`src/rtl/riscv_wb_scoreboard_if.sv`:
```
// Purpose: bundles the execute/LSU-to-regfile write-port signals of riscv_wb_scoreboard.
// Latency: n/a (wiring only).
// Backpressure: ld_ready_o gates load returns; ALU results and load issues are never stalled.
//
// Modports: master = upstream execute/LSU/decode plus regfile side; slave = the scoreboard.
// Optional: RISCV_WB_BYPASS_EN adds byp_rs1_hit_o, byp_rs2_hit_o and byp_data_o.
interface riscv_wb_scoreboard_if #(
    parameter int XLEN = 32
);
    logic            alu_valid_i;
    logic [4:0]      alu_rd_i;
    logic [XLEN-1:0] alu_data_i;
    logic            ld_issue_i;
    logic [4:0]      ld_issue_rd_i;
    logic            ld_valid_i;
    logic            ld_ready_o;
    logic [4:0]      ld_rd_i;
    logic [XLEN-1:0] ld_data_i;
    logic [4:0]      dec_rs1_i;
    logic [4:0]      dec_rs2_i;
    logic [4:0]      dec_rd_i;
    logic            hazard_o;
    logic            wr_en_o;
    logic [4:0]      wr_addr_o;
    logic [XLEN-1:0] wr_data_o;
    logic [5:0]      ld_pending_o;
`ifdef RISCV_WB_BYPASS_EN
    logic            byp_rs1_hit_o;
    logic            byp_rs2_hit_o;
    logic [XLEN-1:0] byp_data_o;
`endif

    modport master (
        output alu_valid_i, alu_rd_i, alu_data_i,
        output ld_issue_i, ld_issue_rd_i,
        output ld_valid_i, ld_rd_i, ld_data_i,
        output dec_rs1_i, dec_rs2_i, dec_rd_i,
        input  ld_ready_o, hazard_o, wr_en_o, wr_addr_o, wr_data_o, ld_pending_o
`ifdef RISCV_WB_BYPASS_EN
        , input byp_rs1_hit_o, byp_rs2_hit_o, byp_data_o
`endif
    );

    modport slave (
        input  alu_valid_i, alu_rd_i, alu_data_i,
        input  ld_issue_i, ld_issue_rd_i,
        input  ld_valid_i, ld_rd_i, ld_data_i,
        input  dec_rs1_i, dec_rs2_i, dec_rd_i,
        output ld_ready_o, hazard_o, wr_en_o, wr_addr_o, wr_data_o, ld_pending_o
`ifdef RISCV_WB_BYPASS_EN
        , output byp_rs1_hit_o, byp_rs2_hit_o, byp_data_o
`endif
    );
endinterface

```
`src/rtl/riscv_wb_scoreboard.sv`:
```
// Purpose: merges ALU results and buffered load returns onto the single regfile write port; tracks busy regs.
// Latency: ALU 1 cycle to wr_*_o; load return min 2 cycles (always via the FIFO); hazard_o combinational.
// Backpressure: ld_ready_o = !full from the registered count; continuous ALU traffic may starve loads.
//
// Ports: clk, reset_n (async active-low) and bus (riscv_wb_scoreboard_if.slave) carrying the ALU
// result, load issue, load return (valid/ready), decode sources, regfile write port and ld_pending_o.
// Optional: RISCV_WB_BYPASS_EN enables the decode bypass outputs byp_rs1_hit_o/byp_rs2_hit_o/byp_data_o.
// The interface XLEN must match this module's XLEN.

// Generic FIFO used for load-return buffering. DEPTH must be a power of two so pointers wrap for free.
// Push must only be asserted when !full and pop only when !empty; the storage itself is not reset,
// only the pointers/count, so reset drops all buffered entries at once.
module riscv_wb_fifo #(
    parameter int WIDTH = 37,
    parameter int DEPTH = 2
) (
    input  logic             clk,
    input  logic             reset_n,
    input  logic             push,
    input  logic [WIDTH-1:0] push_dat,
    input  logic             pop,
    output logic [WIDTH-1:0] head_dat,
    output logic             full,
    output logic             empty
);
    localparam int AW = (DEPTH > 1) ? $clog2(DEPTH) : 1;
    localparam int CW = AW + 1;

    logic [WIDTH-1:0] mem [DEPTH];
    logic [AW-1:0]    wr_ptr;
    logic [AW-1:0]    rd_ptr;
    logic [CW-1:0]    count;

    always_ff @(posedge clk or negedge reset_n) begin
        if (!reset_n) begin
            wr_ptr <= '0;
            rd_ptr <= '0;
            count  <= '0;
        end else begin
            if (push) wr_ptr <= wr_ptr + AW'(1);
            if (pop)  rd_ptr <= rd_ptr + AW'(1);
            count <= count + CW'(push) - CW'(pop);
        end
    end

    always_ff @(posedge clk) begin
        if (push) mem[wr_ptr] <= push_dat;
    end

    assign head_dat = mem[rd_ptr];
    assign full     = (count == CW'(DEPTH));
    assign empty    = (count == '0);
endmodule

module riscv_wb_scoreboard #(
    parameter int LD_FIFO_DEPTH = 2,
    parameter int XLEN          = 32
) (
    input logic                  clk,
    input logic                  reset_n,
    riscv_wb_scoreboard_if.slave bus
);
    localparam int EW = 5 + XLEN;

    logic            fifo_full;
    logic            fifo_empty;
    logic            ld_push;
    logic            ld_pop;
    logic [EW-1:0]   head_dat;
    logic [4:0]      head_rd;
    logic [XLEN-1:0] head_data;

    logic            sel_vld;
    logic [4:0]      sel_rd;
    logic [XLEN-1:0] sel_data;

    logic [31:0]     busy;
    logic [31:0]     busy_nxt;
    logic [5:0]      busy_cnt;

    logic            wr_en_q;
    logic [4:0]      wr_addr_q;
    logic [XLEN-1:0] wr_data_q;
    logic [5:0]      pending_q;

    // Ready depends only on the registered count, so a pop this cycle never frees a slot for a
    // same-cycle push; this keeps ld_ready_o free of any path from alu_valid_i.
    assign bus.ld_ready_o = !fifo_full;
    assign ld_push        = bus.ld_valid_i && !fifo_full;

    // ALU always wins the write port; the FIFO head drains only in ALU-idle cycles.
    assign ld_pop = !bus.alu_valid_i && !fifo_empty;

    riscv_wb_fifo #(
        .WIDTH (EW),
        .DEPTH (LD_FIFO_DEPTH)
    ) u_ld_fifo (
        .clk      (clk),
        .reset_n  (reset_n),
        .push     (ld_push),
        .push_dat ({bus.ld_rd_i, bus.ld_data_i}),
        .pop      (ld_pop),
        .head_dat (head_dat),
        .full     (fifo_full),
        .empty    (fifo_empty)
    );

    assign head_rd   = head_dat[EW-1 -: 5];
    assign head_data = head_dat[XLEN-1:0];

    assign sel_vld  = bus.alu_valid_i || ld_pop;
    assign sel_rd   = bus.alu_valid_i ? bus.alu_rd_i   : head_rd;
    assign sel_data = bus.alu_valid_i ? bus.alu_data_i : head_data;

    // A popped load clears its busy bit on the same edge it reaches the write port; a new issue to
    // the same register in that cycle must survive, so the set is applied last.
    always_comb begin
        busy_nxt = busy;
        if (ld_pop && head_rd != 5'd0) begin
            busy_nxt[head_rd] = 1'b0;
        end
        if (bus.ld_issue_i && bus.ld_issue_rd_i != 5'd0) begin
            busy_nxt[bus.ld_issue_rd_i] = 1'b1;
        end
    end

    always_comb begin
        busy_cnt = '0;
        for (int i = 0; i < 32; i++) begin
            busy_cnt = busy_cnt + 6'(busy[i]);
        end
    end

    always_ff @(posedge clk or negedge reset_n) begin
        if (!reset_n) begin
            busy      <= '0;
            pending_q <= '0;
            wr_en_q   <= 1'b0;
            wr_addr_q <= '0;
            wr_data_q <= '0;
        end else begin
            busy      <= busy_nxt;
            pending_q <= busy_cnt;
            // x0 targets still consume their source but never enable the write; address/data
            // only move on a real write so they hold across idle and x0 cycles.
            wr_en_q   <= sel_vld && (sel_rd != 5'd0);
            if (sel_vld && sel_rd != 5'd0) begin
                wr_addr_q <= sel_rd;
                wr_data_q <= sel_data;
            end
        end
    end

    assign bus.wr_en_o      = wr_en_q;
    assign bus.wr_addr_o    = wr_addr_q;
    assign bus.wr_data_o    = wr_data_q;
    assign bus.ld_pending_o = pending_q;

    // The rd term stops decode from issuing an ALU op that would race an in-flight load (WAW).
    assign bus.hazard_o = (busy[bus.dec_rs1_i] && bus.dec_rs1_i != 5'd0) ||
                          (busy[bus.dec_rs2_i] && bus.dec_rs2_i != 5'd0) ||
                          (busy[bus.dec_rd_i]  && bus.dec_rd_i  != 5'd0);

`ifdef RISCV_WB_BYPASS_EN
    assign bus.byp_rs1_hit_o = wr_en_q && (wr_addr_q == bus.dec_rs1_i) && (bus.dec_rs1_i != 5'd0);
    assign bus.byp_rs2_hit_o = wr_en_q && (wr_addr_q == bus.dec_rs2_i) && (bus.dec_rs2_i != 5'd0);
    assign bus.byp_data_o    = wr_data_q;
`endif
endmodule

```
`src/flat_wrapper.sv`:
```
// flat-port wrapper written by rule: the top's interface ports become plain ports
module riscv_wb_scoreboard_flat 
#(
    parameter int LD_FIFO_DEPTH = 2,
    parameter int XLEN          = 32
)
  (clk, reset_n, bus_alu_valid_i, bus_alu_rd_i, bus_alu_data_i, bus_ld_issue_i, bus_ld_issue_rd_i, bus_ld_valid_i, bus_ld_rd_i, bus_ld_data_i, bus_dec_rs1_i, bus_dec_rs2_i, bus_dec_rd_i, bus_ld_ready_o, bus_hazard_o, bus_wr_en_o, bus_wr_addr_o, bus_wr_data_o, bus_ld_pending_o);
  riscv_wb_scoreboard_if #(.XLEN(XLEN)) bus_i ();
  input logic clk;
  input logic reset_n;
  input wire logic [$bits(bus_i.alu_valid_i)-1:0] bus_alu_valid_i;
  input wire logic [$bits(bus_i.alu_rd_i)-1:0] bus_alu_rd_i;
  input wire logic [$bits(bus_i.alu_data_i)-1:0] bus_alu_data_i;
  input wire logic [$bits(bus_i.ld_issue_i)-1:0] bus_ld_issue_i;
  input wire logic [$bits(bus_i.ld_issue_rd_i)-1:0] bus_ld_issue_rd_i;
  input wire logic [$bits(bus_i.ld_valid_i)-1:0] bus_ld_valid_i;
  input wire logic [$bits(bus_i.ld_rd_i)-1:0] bus_ld_rd_i;
  input wire logic [$bits(bus_i.ld_data_i)-1:0] bus_ld_data_i;
  input wire logic [$bits(bus_i.dec_rs1_i)-1:0] bus_dec_rs1_i;
  input wire logic [$bits(bus_i.dec_rs2_i)-1:0] bus_dec_rs2_i;
  input wire logic [$bits(bus_i.dec_rd_i)-1:0] bus_dec_rd_i;
  output wire logic [$bits(bus_i.ld_ready_o)-1:0] bus_ld_ready_o;
  output wire logic [$bits(bus_i.hazard_o)-1:0] bus_hazard_o;
  output wire logic [$bits(bus_i.wr_en_o)-1:0] bus_wr_en_o;
  output wire logic [$bits(bus_i.wr_addr_o)-1:0] bus_wr_addr_o;
  output wire logic [$bits(bus_i.wr_data_o)-1:0] bus_wr_data_o;
  output wire logic [$bits(bus_i.ld_pending_o)-1:0] bus_ld_pending_o;
  assign bus_i.alu_valid_i = bus_alu_valid_i;
  assign bus_i.alu_rd_i = bus_alu_rd_i;
  assign bus_i.alu_data_i = bus_alu_data_i;
  assign bus_i.ld_issue_i = bus_ld_issue_i;
  assign bus_i.ld_issue_rd_i = bus_ld_issue_rd_i;
  assign bus_i.ld_valid_i = bus_ld_valid_i;
  assign bus_i.ld_rd_i = bus_ld_rd_i;
  assign bus_i.ld_data_i = bus_ld_data_i;
  assign bus_i.dec_rs1_i = bus_dec_rs1_i;
  assign bus_i.dec_rs2_i = bus_dec_rs2_i;
  assign bus_i.dec_rd_i = bus_dec_rd_i;
  assign bus_ld_ready_o = bus_i.ld_ready_o;
  assign bus_hazard_o = bus_i.hazard_o;
  assign bus_wr_en_o = bus_i.wr_en_o;
  assign bus_wr_addr_o = bus_i.wr_addr_o;
  assign bus_wr_data_o = bus_i.wr_data_o;
  assign bus_ld_pending_o = bus_i.ld_pending_o;
  riscv_wb_scoreboard #(.LD_FIFO_DEPTH(LD_FIFO_DEPTH), .XLEN(XLEN)) u_core (.clk(clk), .reset_n(reset_n), .bus(bus_i));
endmodule
```
`config.mk`:
```
export PLATFORM = asap7
export DESIGN_NAME = riscv_wb_scoreboard_flat
export DESIGN_NICKNAME = d
export VERILOG_FILES = /design/src/rtl/riscv_wb_scoreboard_if.sv /design/src/rtl/riscv_wb_scoreboard.sv /design/src/flat_wrapper.sv
export SDC_FILE = /design/constraint.sdc
export NUM_CORES = 1
export LEC_CHECK = 0
export BUFFER_PORTS_ARGS = -buffer_cell BUFx4_ASAP7_75t_R
export CORE_ASPECT_RATIO = 1.1
export CORE_UTILIZATION = 40
export CORNER = TC
export DETAILED_ROUTE_END_ITERATION = 10
export HOLD_SLACK_MARGIN = 8.0
export PLACE_DENSITY = 0.72
export SLEW_MARGIN = 5
export SYNTH_ARGS = -nofsm -noshare
export SYNTH_HDL_FRONTEND = slang
export SYNTH_SLANG_ARGS = --single-unit
```
`constraint.sdc`:
```
# times in ps, capacitances in fF
create_clock -name clk -period 630 [get_ports clk]
set_clock_uncertainty 10 [all_clocks]
set_input_delay 63 -clock clk [delete_from_list [all_inputs] [get_ports clk]]
set_output_delay 63 -clock clk [all_outputs]
set_load 1 [all_outputs]
```
## Yosys cells after proc, flatten, opt, wreduce, memory -nomap -nowiden

Memory sizes are Yosys's and may differ from the RTL's.
Index checks and enable logic that the tools add are counted.
Widths: inputs -> output; s select.

| operators by class | value |
|---|---|
| order comparisons | 7 |
| $add $sub $neg | 35 |
| reduce and logical (&&, ||, !) cells | 23 |
| equal/unequal tests | 1 |
| mux-type cells | 16 |
| bitwise operators | 3 |

Operators by type and width:

| cell | count |
|---|---|
| $add 6x1->6 | 30 |
| $mux 32 | 3 |
| $and 32x32->32 | 1 |
| $not 32->32 | 1 |
| $or 32x32->32 | 1 |
| $lt 5x6->1 const B | 5 |
| $reduce_bool 5->1 | 6 |
| $bmux 1 s5 | 3 |
| $demux 1 s5 | 2 |
| $ge 5x1->1 const B | 2 |
| $logic_and 1x1->1 | 10 |
| $mux 1 | 7 |
| $mux 5 | 1 |
| $logic_not 1->1 | 3 |
| $logic_or 1x1->1 | 3 |
| $add 1x1->1 const B | 2 |
| $add 1x1->2 | 1 |
| $add 2x1->2 | 1 |
| $eq 2x2->1 const B | 1 |
| $logic_not 2->1 | 1 |
| $sub 2x1->2 | 1 |

| storage, ports and cells | value |
|---|---|
| memories | 1 |
| input bits | 99 |
| register bits | 80 |
| memory bits (writable) | 74 |
| output and inout port bits | 46 |
| word-level logic and storage cells | 94 |

Memories:

| name | depth | width | rd ports | clocked after Yosys merged registers in | write ports | RTL line | text |
|---|---|---|---|---|---|---|---|
| u_core.u_ld_fifo.mem | 2 | 37 | 1 | 0 | 1 | riscv_wb_scoreboard.sv:29 | `logic [WIDTH-1:0] mem [DEPTH];` |

## Longest topological paths before layout

| logic depth | value |
|---|---|
| depth in word-level cells | 31 |
| gate-level depth with buffers | 17 |
| gate-level depth less buffers | 17 |

## Cells and area by module

A second synthesis with hierarchy kept.

| unflattened totals | value |
|---|---|
| cells, all modules | 1053 |
| area total of the unflattened synthesis | 131.920 µm² |

By module, submodules not included:

| module | seq. area each (µm²) | area each (µm²) | cells an instance | instances |
|---|---|---|---|---|
| riscv_wb_scoreboard | 28.431 | 81.196 | 669 | 1 |
| riscv_wb_fifo | 23.095 | 50.724 | 384 | 1 |

## Least setup slack after synthesis

OpenSTA, ideal clock, no wires.

| timing path | value |
|---|---|
| path type | reg-to-reg |
| start | reg u_core.busy[18] |
| end | reg u_core.pending_q[4] (netlist: u_core.bus.ld_pending_o[4]) |
| path slack | -62.0 ps |
| stages on the path, launching flop included | 18 |
| data required time | 600.4 ps |
| data arrival time | 662.4 ps |
| period minus slack after synthesis | 692.0 ps |
| buffers on the path | 0 |
| setup time | 19.6 ps |
| cells stage by stage | DFFASRHQNx1 -> INVx1 -> FAx1 -> FAx1 -> INVx1 -> FAx1 -> INVx1 -> FAx1 -> INVx1 -> FAx1 -> INVx1 -> FAx1 -> INVx1 -> FAx1 -> FAx1 -> MAJx2 -> NAND2x1 -> OA211x2 |

| between the ends | value |
|---|---|
| longest elaborated chain between the ends | 14 |

Ends and longest elaborated chain:

| item | RTL line | text |
|---|---|---|
| start, declared | riscv_wb_scoreboard.sv:77 | `logic [31:0] busy;` |
| start signal, assigned | riscv_wb_scoreboard.sv:142 | `busy <= busy_nxt;` |
| $add 6x1->6 (14 in series) | riscv_wb_scoreboard.sv:130 | `busy_cnt = busy_cnt + 6'(busy[i]);` |
| via u_core.busy_cnt[4] | riscv_wb_scoreboard.sv:79 | `logic [5:0] busy_cnt;` |
| end signal, assigned | riscv_wb_scoreboard.sv:143 | `pending_q <= busy_cnt;` |
| end, declared | riscv_wb_scoreboard.sv:84 | `logic [5:0] pending_q;` |

The timed path passes the listed nets, and every way through them passes these cells.
A chain may end at the register's enable or synchronous reset.

## Final worst setup path

| timing path | value |
|---|---|
| start | reg u_core.busy[22] |
| end | reg u_core.pending_q[4] (netlist: u_core.bus.ld_pending_o[4]) |

| between the ends | value |
|---|---|
| longest elaborated chain between the ends | 10 |

Ends and longest elaborated chain:

| item | RTL line |
|---|---|
| $add 6x1->6 (10 in series) | riscv_wb_scoreboard.sv:130 |
| via u_core.busy_cnt[4] | riscv_wb_scoreboard.sv:79 |

The timed path passes the listed nets, and every way through them passes these cells.

==> impl_metrics.py <==
metrics = {
    "die": {
        "start_util": 0.404,
        "fp-row-count": 69,
        "number_of_placed_i_o_pins": 145,
        "fp.dieH_um": 20.7,
        "floorplan.core_area_um2": 316,
        "die_w_um": 19.0,
        "dieArea_um2": 395,
    },
    "routing": {
        "drcViolationCount": 0,
        "vias_per_cell": 6.81,
        "wl_um": 2830,
        "postRouteAntennaNets": 0,
        "wire_per_inst_um": 2.00,
        "vias": 9649,
        "number_of_drc_markers_after_the_initial_detailed_route_iteration": 235,
        "drt_pass1_iterations": 4,
    },
    "outcome": {
        "run_status": "finished with violations",
        "failed_checks": "negative setup slack",
    },
    "worst_setup_path": {
        "regToRegStartpoint": "u_core.busy[22]$_DFF_PN0_",
        "timing.critical_path.from_type": "flip-flop",
        "worstReg2RegEnd": "u_core.bus.ld_pending_o[4]$_DFF_PN0_",
        "end_kind": "flip-flop",
        "cp_common_cell": "FAx1",
        "critical_path.max_stage_delay_ps": 66,
        "gate_family_responsible_for_the_most_delay_along_the_worst_path": "adder cells",
        "critical_path_arrival_ps": 766,
        "worstPathBufferInverterCount": 6,
        "timing.critical_path.slowest_stage_cell": "FAx1",
        "regToRegSetupSlack_ps": -83,
        "worstPathCellList": "INVx1 -> FAx1 -> FAx1 -> INVx1 -> FAx1 -> INVx1 -> FAx1 -> INVx1 -> FAx1 -> INVx1 -> FAx1 -> INVx1 -> FAx1 -> FAx1 -> MAJx2 -> NAND2x1 -> OA211x2",
        "r2r_cells": 17,
        "critical_path_required_time_ps": 683,
        "crit_type": "reg2reg",
        "worst-path-max-fanout": 2,
    },
    "synth": {
        "yosys.area_share.simple": 0.201,
        "synth_comb_area_leader": "compound AO/OA/AOI/OAI gates",
        "complex_gate_fraction_of_the_synthesized_area": 0.250,
        "synthDominantCellAreaShare": 0.235,
        "ys.flop_type": "DFFASRHQNx1",
        "synth_cells": 1007,
        "synth.distinct_cells": 30,
        "synth_fa_ha_area_frac": 0.0409,
        "synthTopCellsByArea": "DFFASRHQNx1 (23%), DFFHQNx1 (17%), AO21x1 (11%)",
        "synthesis.yosys.warnings": 1,
        "synthesis.area_um2": 128,
        "synthesized_area_fraction_occupied_by_xor_and_xnor_cells": 0.0113,
        "synthDominantAreaCellType": "DFFASRHQNx1",
        "ys_seq_elements": 153,
        "synth_sequential_area_ratio": 0.404,
        "avgSynthCellArea_um2": 0.127,
        "asyncSetResetFlopFracSynth": 0.516,
    },
    "layout": {
        "areaGrowthSynthToFinish_pct": 22.5,
        "fillCellCount": 1613,
        "layout.nets": 1387,
        "layout.core_utilization": 0.495,
        "num_antenna_cells": 0,
        "post_route_cells_drive_above_1_share": 0.318,
    },
    "timing": {
        "timing.final.hold_violations": 0,
        "relSlewSlack": 0.260,
        "worst_slew_pin_slew_ps": 237,
        "worst_slack_ps": -83.0,
        "finalMaxSlewViolations": 0,
        "fmax_ghz": 1.40,
        "layout_worst_path_cycle_share": 1.13,
        "timing.final.setup_violations": 5,
        "fin_worst_hold_slack_ps": 14.5,
        "grt_setup_unrepaired": "true",
        "layout_min_cycle_time_ps": 713,
    },
    "place": {
        "place_congestion": 0.578,
        "port-buffer-count": 144,
        "detailed_place_hpwl_um": 2080,
        "pre_cts_slack_ps": -84.9,
    },
    "grt": {
        "grt_first_pass_wirelength_um": 4480,
        "grtUsageTotal": 0.0878,
        "grt_start_max_net_pins": 80,
        "number_of_global_route_vias_before_repair": 9079,
        "grt_overflow": 0,
    },
    "cts": {
        "clockRootBuffer": "BUFx4",
        "worst_setup_hold_path_clk_slew_ps": 18,
        "skew_pair_late_insertion_delay_ps": 85,
        "tritoncts.num_buffers": 17,
        "cts_tree": "done",
        "clock_sink_count": 153,
        "clockBufferDepth": 2,
        "number_of_h_tree_branching_levels": 4,
    },
    "min_path": {
        "worstHoldPathType": "in2reg",
        "hold_path_depth": 3,
        "hold_end": "u_core.u_ld_fifo.mem[0][12]$_DFFE_PP_",
        "min_from": "bus_ld_data_i[12]",
    },
    "flow_run": {
        "max_cap_violations": 0,
    },
}
[cells in the final DEF, fill, tap and decap left out, types with 25 or more instances in the layout]
| cell type | n |
|---|---|
| INVx1 | 154 |
| AO21x1 | 154 |
| BUFx4 | 146 |
| NAND2x1 | 80 |
| NOR2x1 | 79 |
| DFFASRHQNx1 | 79 |
| TIEHIx1 | 79 |
| DFFHQNx1 | 74 |
| OR3x1 | 66 |
| OA211x2 | 66 |
| OA21x2 | 46 |
| BUFx2 | 42 |
| BUFx3 | 35 |
| OAI21x1 | 29 |
| AND3x1 | 25 |
[area by class of cell]
class / instances / area, um^2 / share of cell area
clock inverter: 7 / 0.612 / 0.00392
sequential: 153 / 51.5 / 0.329
timing repair buffer: 220 / 20.7 / 0.133
multi-input combinational: 638 / 64.3 / 0.411
tap: 138 / 4.02 / 0.0257
tie: 79 / 3.46 / 0.0221
clock buffer: 25 / 4.88 / 0.0312
inverter: 156 / 6.85 / 0.0438
[kinds of logic (layout without fill, tap and decap cells)]
group / after synthesis / in the layout
DFF: 153 / 153
xor gates and xnor gates: 9 / 9
buffers and inverters: 215 / 408
adders and majority gates: 27 / 27
and+or+nand+nor: 289 / 289
other: 1 / 79
AOI/OAI and AO/OA: 313 / 313
[sequential cells by signal, indices dropped and copies added (netlist names)]
signal and flops:
u_core.busy 31, u_core.bus.wr_en_o 1, u_core.u_ld_fifo.wr_ptr 1, u_core.u_ld_fifo.rd_ptr 1, u_core.u_ld_fifo.mem 74, u_core.bus.ld_pending_o 6, u_core.u_ld_fifo.count 2, u_core.bus.wr_data_o 32
u_core.bus.wr_addr_o 5
[worst max path at each step]
stage / start / end / slack, ps / cells past startpoint
detailed placement: u_core.busy[20]$_DFF_PN0_ / u_core.bus.ld_pending_o[4]$_DFF_PN0_ / -85 / 17
CTS: u_core.busy[22]$_DFF_PN0_ / u_core.bus.ld_pending_o[4]$_DFF_PN0_ / -84 / 17
floorplan: u_core.busy[22]$_DFF_PN0_ / u_core.bus.ld_pending_o[4]$_DFF_PN0_ / -47 / 17
global route: u_core.busy[20]$_DFF_PN0_ / u_core.bus.ld_pending_o[4]$_DFF_PN0_ / -118 / 17
finish: u_core.busy[22]$_DFF_PN0_ / u_core.bus.ld_pending_o[4]$_DFF_PN0_ / -83 / 17
global placement: u_core.busy[20]$_DFF_PN0_ / u_core.bus.ld_pending_o[4]$_DFF_PN0_ / -73 / 17
[worst reg2reg max path: cells and delay by family, from the launching register on]
kind	cells	stage delay, ps
fa+ha+maj	9	461
buf+inv	6	122
flops	1	61
compound gates	1	27
simple gates	1	11
[synthesized netlist by cell type, types with 19 or more instances]
cell type      n
OAI21x1       29
INVx1        156
OA21x2        46
AND3x1        25
DFFASRHQNx1   79
NOR2x1        79
NAND2x1       80
OR3x1         66
AO21x1       154
DFFHQNx1      74
FAx1          23
OA211x2       66
BUFx2         47
AND2x2        19
[per-layer routing]
layer,vias up,GRT usage,routed length [um]
M1,3734,-,-
M2,5311,0.190,1040
M3,509,0.187,1450
M4,95,0.0247,252
M5,0,0.0248,91
M6,0,0,0
M7,-,0,0
[per-stage QoR]
stage / instance area (um^2) / std cells / setup TNS (ps)
2_1_floorplan: 131 / 1085 / -173
3_3_place_gp: 148 / 1341 / -292
3_5_place_dp: 148 / 1341 / -346
4_1_cts: 156 / 1416 / -341
5_1_grt: 156 / 1416 / -520
6_report: 156 / 1416 / -336
[what timing repair did]
item                                    in CTS  in global routing
pin swaps                                    1                  1
resized for setup                            2                  0
setup buffers                                2                  0
endpoints found under the hold margin       80                  0
hold buffers                                41                  0
endpoints found under the setup margin       6                  6
Power is not shown: default switching activity piles up to over one toggle a cycle in this logic, so the estimate is an artifact.
